[src/rtl/softmax_pkg.sv]
// rtl/softmax_pkg.sv - shared constants and state type for the log-domain softmax helpers
//
// LN2      : ln(2) in unsigned 0.16
// LN_LUT   : LN_LUT[i] = ln(1 + 2^-i) in unsigned 0.16, i = 1..15 (entry 0 unused)
// ln_state_t : state encoding for ln_iter_block_16
package softmax_pkg;

    localparam logic [15:0] LN2 = 16'hB172;

    localparam logic [15:0] LN_LUT [16] = '{
        16'h0000, 16'h67CD, 16'h3920, 16'h1E27,
        16'h0F85, 16'h07E1, 16'h03F8, 16'h01FE,
        16'h0100, 16'h0080, 16'h0040, 16'h0020,
        16'h0010, 16'h0008, 16'h0004, 16'h0002
    };

    typedef enum logic [1:0] {
        IDLE = 2'd0,
        NORM = 2'd1,
        ITER = 2'd2,
        OUT  = 2'd3
    } ln_state_t;

endpackage

[src/rtl/ln_iter_block_16_lod.sv]
// rtl/ln_iter_block_16_lod.sv - combinational leading-one detector for a 24-bit word
//
// Module lod_24
//   data_i : 24-bit word to scan
//   pos_o  : bit index of the most significant one (0 when data_i is zero)
//   zero_o : high when data_i has no bits set
module lod_24 (
    input  logic [23:0] data_i,
    output logic [4:0]  pos_o,
    output logic        zero_o
);

    always_comb begin
        pos_o = 5'd0;
        // Ascending scan: the last hit is the highest set bit.
        for (int i = 0; i < 24; i++) begin
            if (data_i[i]) begin
                pos_o = 5'(i);
            end
        end
        zero_o = (data_i == 24'd0);
    end

endmodule

[src/rtl/ln_iter_block_16.sv]
// rtl/ln_iter_block_16.sv - iterative natural log of an unsigned 8.16 sum
//
// Computes ln(x) by normalising x = 2^k * m, m in [1,2), then driving m towards
// 2.0 with multiplicative factors (1 + 2^-i); the accepted factors' logs sum
// to ln(2/m), so ln(x) = k*ln2 + ln2 - acc.
//
// Optional macro LN_ROUND_EN: round half-up at bit 7 and clamp positive
// overflow to 16'h7FFF; otherwise the result is truncated.
//
// Ports
//   clock_i         : clock, rising edge
//   reset_i         : synchronous active-high reset
//   ln_data_i       : unsigned 8.16 input
//   ln_data_valid_i : qualifies ln_data_i (ignored while busy)
//   ln_busy_o       : high whenever an operation is in flight
//   ln_data_o       : signed 1.7.8 result, held between pulses; 16'h8000 for zero input
//   ln_data_valid_o : one-cycle pulse qualifying ln_data_o
//   ln_done_o       : sticky after the first result until reset
module ln_iter_block_16 #(
    parameter int data_size = 16,
    parameter int sum_size  = 24,
    parameter int iter_num  = 12
) (
    input  logic                 clock_i,
    input  logic                 reset_i,
    input  logic [sum_size-1:0]  ln_data_i,
    input  logic                 ln_data_valid_i,
    output logic                 ln_busy_o,
    output logic [data_size-1:0] ln_data_o,
    output logic                 ln_data_valid_o,
    output logic                 ln_done_o
);

    import softmax_pkg::*;

    localparam logic [3:0] ITER_LAST = 4'(iter_num);

    ln_state_t         state_q, state_d;
    logic [23:0]       x_q;
    logic [23:0]       m_q;
    logic signed [4:0] k_q;
    logic [16:0]       acc_q;
    logic [3:0]        iter_q;
    logic              sat_q;

    logic [4:0]         lod_pos;
    logic               lod_zero;
    logic [24:0]        t_sum;
    logic signed [24:0] res;
    logic [15:0]        out_val;

    lod_24 u_lod (
        .data_i (x_q),
        .pos_o  (lod_pos),
        .zero_o (lod_zero)
    );

    // m is 1.23; bit 24 of the sum flags t >= 2.0.
    assign t_sum = {1'b0, m_q} + ({1'b0, m_q} >> iter_q);

    // Signed 8.16 result in 25 bits: k*LN2 + (LN2 - acc).
    assign res = $signed({{20{k_q[4]}}, k_q}) * $signed({9'd0, LN2})
               + $signed({9'd0, LN2})
               - $signed({8'd0, acc_q});

`ifdef LN_ROUND_EN
    logic signed [24:0] res_rnd;
    assign res_rnd = res + 25'sd128;
    assign out_val = (!res_rnd[24] && res_rnd[23]) ? 16'h7FFF : res_rnd[23:8];
`else
    assign out_val = res[23:8];
`endif

    assign ln_busy_o = (state_q != IDLE);

    always_ff @(posedge clock_i) begin
        if (reset_i) begin
            state_q <= IDLE;
        end else begin
            state_q <= state_d;
        end
    end

    always_comb begin
        state_d = state_q;
        case (state_q)
            IDLE: if (ln_data_valid_i) state_d = NORM;
            NORM: state_d = lod_zero ? OUT : ITER;
            ITER: if (iter_q == ITER_LAST) state_d = OUT;
            OUT:  state_d = IDLE;
            default: state_d = IDLE;
        endcase
    end

    always_ff @(posedge clock_i) begin
        if (reset_i) begin
            x_q             <= '0;
            m_q             <= '0;
            k_q             <= '0;
            acc_q           <= '0;
            iter_q          <= '0;
            sat_q           <= 1'b0;
            ln_data_o       <= '0;
            ln_data_valid_o <= 1'b0;
            ln_done_o       <= 1'b0;
        end else begin
            ln_data_valid_o <= 1'b0;
            case (state_q)
                IDLE: begin
                    if (ln_data_valid_i) begin
                        x_q   <= ln_data_i;
                        sat_q <= 1'b0;
                    end
                end
                NORM: begin
                    k_q    <= $signed(lod_pos - 5'd16);
                    m_q    <= x_q << (5'd23 - lod_pos);
                    acc_q  <= '0;
                    iter_q <= 4'd1;
                    sat_q  <= lod_zero;
                end
                ITER: begin
                    if (!t_sum[24]) begin
                        m_q   <= t_sum[23:0];
                        acc_q <= acc_q + {1'b0, LN_LUT[iter_q]};
                    end
                    iter_q <= iter_q + 4'd1;
                end
                OUT: begin
                    ln_data_o       <= sat_q ? 16'h8000 : out_val;
                    ln_data_valid_o <= 1'b1;
                    ln_done_o       <= 1'b1;
                end
                default: ;
            endcase
        end
    end

endmodule

[config.mk]
export PLATFORM = ihp-sg13g2
export DESIGN_NAME = ln_iter_block_16
export DESIGN_NICKNAME = d
export VERILOG_FILES = /design/src/rtl/softmax_pkg.sv /design/src/rtl/ln_iter_block_16_lod.sv /design/src/rtl/ln_iter_block_16.sv
export SDC_FILE = /design/constraint.sdc
export NUM_CORES = 1
export LEC_CHECK = 0
export ABC_AREA = 1
export BUFFER_PORTS_ARGS = -buffer_cell sg13g2_buf_1
export CORE_UTILIZATION = 45
export DETAILED_ROUTE_END_ITERATION = 12
export GPL_ROUTABILITY_DRIVEN = 0
export HOLD_SLACK_MARGIN = 0.05
export PLACE_DENSITY = 0.67
export SLEW_MARGIN = 10
export SYNTH_ARGS = -nofsm -noshare
export SYNTH_HDL_FRONTEND = slang
export SYNTH_SLANG_ARGS = --single-unit
[constraint.sdc]
create_clock -name clock_i -period 3.68 [get_ports clock_i]
set_input_delay 0.184 -clock clock_i [delete_from_list [all_inputs] [get_ports clock_i]]
set_output_delay 0.184 -clock clock_i [all_outputs]
set_load 0.1 [all_outputs]
==> out/metrics.cfg <==
[detailed_routing]
vias_per_cell = 5.74
drtIter0Drc = 592
drtAntennaViolNets = 0
totalWireLength_mm = 37.1
drcViolationCount = 0
routedWlPerCell_um = 21.1
top_layer = Metal4
vias = 10100
wl_metal3_mm = 16.6
dr.pass1.iters = 4
metal4_wirelength_mm = 1.94
wl_metal2_mm = 18.6

[global_routing]
grt_pass1_vias = 9950
grt_max_degree = 17
antenna_found_initial = 0
overflow = 0
grt_use_total_pct = 9.14
grt_pass1_wl_mm = 59.7

[run]
maxCapViolations = 0

[sta]
fmax_mhz = 291
finalSetupViolCount = 0
worstMarginPinSlew_ns = 0.473
hold_ws_ns = 0.0786
drv_fanout = 1
clock_skew_ns = 0.0149
slew_headroom_pct = 81.1
period_needed_ns = 3.43
period_share_pct = 93.2
final_max_slew_viol_count = 0
setup_ws_ns = 0.249
hold_violations = 0

[floorplan]
tapCellCount = 0
die_w_um = 234
ios = 46
coreArea_mm2 = 0.0390
dieArea_mm2 = 0.0545
die_h_um = 234
initial_core_util_pct = 45.5
rows = 52

[run_status]
violations = max-fanout violations
status = complete, but fails checks

[setup_path]
cp_max_fo = 8
crit_slowest_cell = dfrbpq_1
critPathLaunch = iter_q[0]
arrival_ns = 3.62
end_kind = flop
critical_path.max_stage_delay_ns = 0.23
start_kind = flop
cpMostUsedCell = nand2_2
worstSetupPathType = reg -> reg
required_ns = 3.87
timing.rr.start = iter_q[0]

[synth]
synth-seq-cells = 93
syn_avg_cell_area_um2 = 11.3
ys.flop_type = dfrbpq_1
synthCells = 1564
ys_types = 36
netlist_area_mm2 = 0.0177
ys_warn_count = 1
seq_area_frac_synth_pct = 25.7

[power_and_ir_drop]
peakVddDrop_mv = 6.78
powerDensity_mw_per_mm2 = 264
leakagePower_nw = 1280

[final_layout]
fin_nets = 1784
area_growth_pct = 9.19
final_cell_mix = nand2_1, o21ai_1, inv_1, buf_1, a21oi_1
antenna_cells = 0
final_common_cell = nand2_1
finalNonFillerCells = 1758
drive_gt1_share_pct = 11.4
fin_util_pct = 49.7

[hold_path]
min_from = ln_data_i[13]
hold_path_class = in -> reg

[place]
post-place-cells = 1729
dp_hpwl_mm = 30.4
portBuffers = 45
dp_slack_ns = 0.204

[clock_network]
hold_buffers = 0
root_buffer = buf_8
clk_pin_slew_ns = 0.03
clock_path_buffers = 2
cts_buffers = 17
clkSinkCount = 93
clock_latency_ns = 0.31
cts_tree = done
cts.htree.levels = 4

-- final cells by class --
cell class / instances / area [µm²]
tie: 93 / 675
fill: 2512 / 19600
sequential: 93 / 4560
inverter: 163 / 914
clock buffer: 17 / 749
clock inverter: 3 / 16.3
multi-input combinational: 1234 / 11300
timing repair buffer: 155 / 1200
-- metrics by stage --
stage          total power, W  TNS [ns]  instance area (µm²)
5_1_grt               0.00549   -0.0133                19400
4_1_cts               0.00509         0                19200
3_3_place_gp          0.00403         0                18500
3_5_place_dp          0.00407         0                18500
2_1_floorplan         0.00363         0                18400
6_report              0.00511         0                19400
-- worst max-delay path: cells and delay by family, from the launching register on --
kind	cells	cell delay, ns
simple gates	31	2.26
buf+inv	5	0.57
compound gates	2	0.27
flops	1	0.23
-- flip-flops by register name, indices dropped and copies added, names as in the netlist --
name,count
m_q,24
ln_data_valid_o,1
ln_done_o,1
sat_q,1
k_q,5
x_q,24
state_q,2
acc_q,17
ln_data_o,14
iter_q,4
-- cells by family (layout without fill, tap and decap cells) --
group                  count (synthesis)  in the layout  share of synthesized area (%)
flip-flops                            93             93                           25.7
AND/OR/NAND/NOR                      825            825                           39.7
AO/OA/AOI/OAI                        346            346                           18.4
buffers and inverters                236            338                           10.9
XOR/XNOR                              58             58                           4.75
multiplexers                           5              5                          0.512
other                                  1             93                         0.0409
-- power by group --
group	switching, W	total (W)	internal, W
logic	0.00153	0.00243	0.000897
registers	0.000110	0.00169	0.00158
clock network	0.000340	0.000995	0.000654
-- synthesized netlist by cell type (all sizes together) (4+ instances only) --
cell / n / area [µm²]
a21o: 14 / 178
a21oi: 142 / 1300
a221oi: 5 / 72.6
a22oi: 17 / 184
and2: 14 / 127
buf: 73 / 1010
dfrbpq: 93 / 4560
inv: 163 / 914
mux2: 5 / 90.7
nand2: 399 / 3200
nand2b: 52 / 472
nand3: 104 / 943
nand3b: 5 / 63.5
nand4: 10 / 109
nor2: 185 / 1570
nor2b: 36 / 363
nor3: 7 / 63.5
nor4: 4 / 43.5
o21ai: 168 / 1520
or2: 7 / 63.5
xnor2: 44 / 639
xor2: 14 / 203
-- final timing paths --
path,to,cells past startpoint,slack [ns]
worst max-delay path,m_q[9],38,0.25
worst min-delay path,x_q[13],3,0.08
worst max register to register,m_q[9],38,0.25
worst min register to register,ln_data_o[9],2,0.30
-- layer usage --
| layer | track usage, % | vias up |
|---|---|---|
| Metal2 | 22.0 | 4409 |
| Metal3 | 14.9 | 293 |
| Metal4 | 0.367 | 0 |
| Metal1 | - | 5397 |
| Metal5 | 0 | - |
-- timing repair --
action,CTS,global route
setup endpoints to repair,0,40
gates resized for setup,0,13
setup buffers,0,9
(Power assumes the default switching activity.)
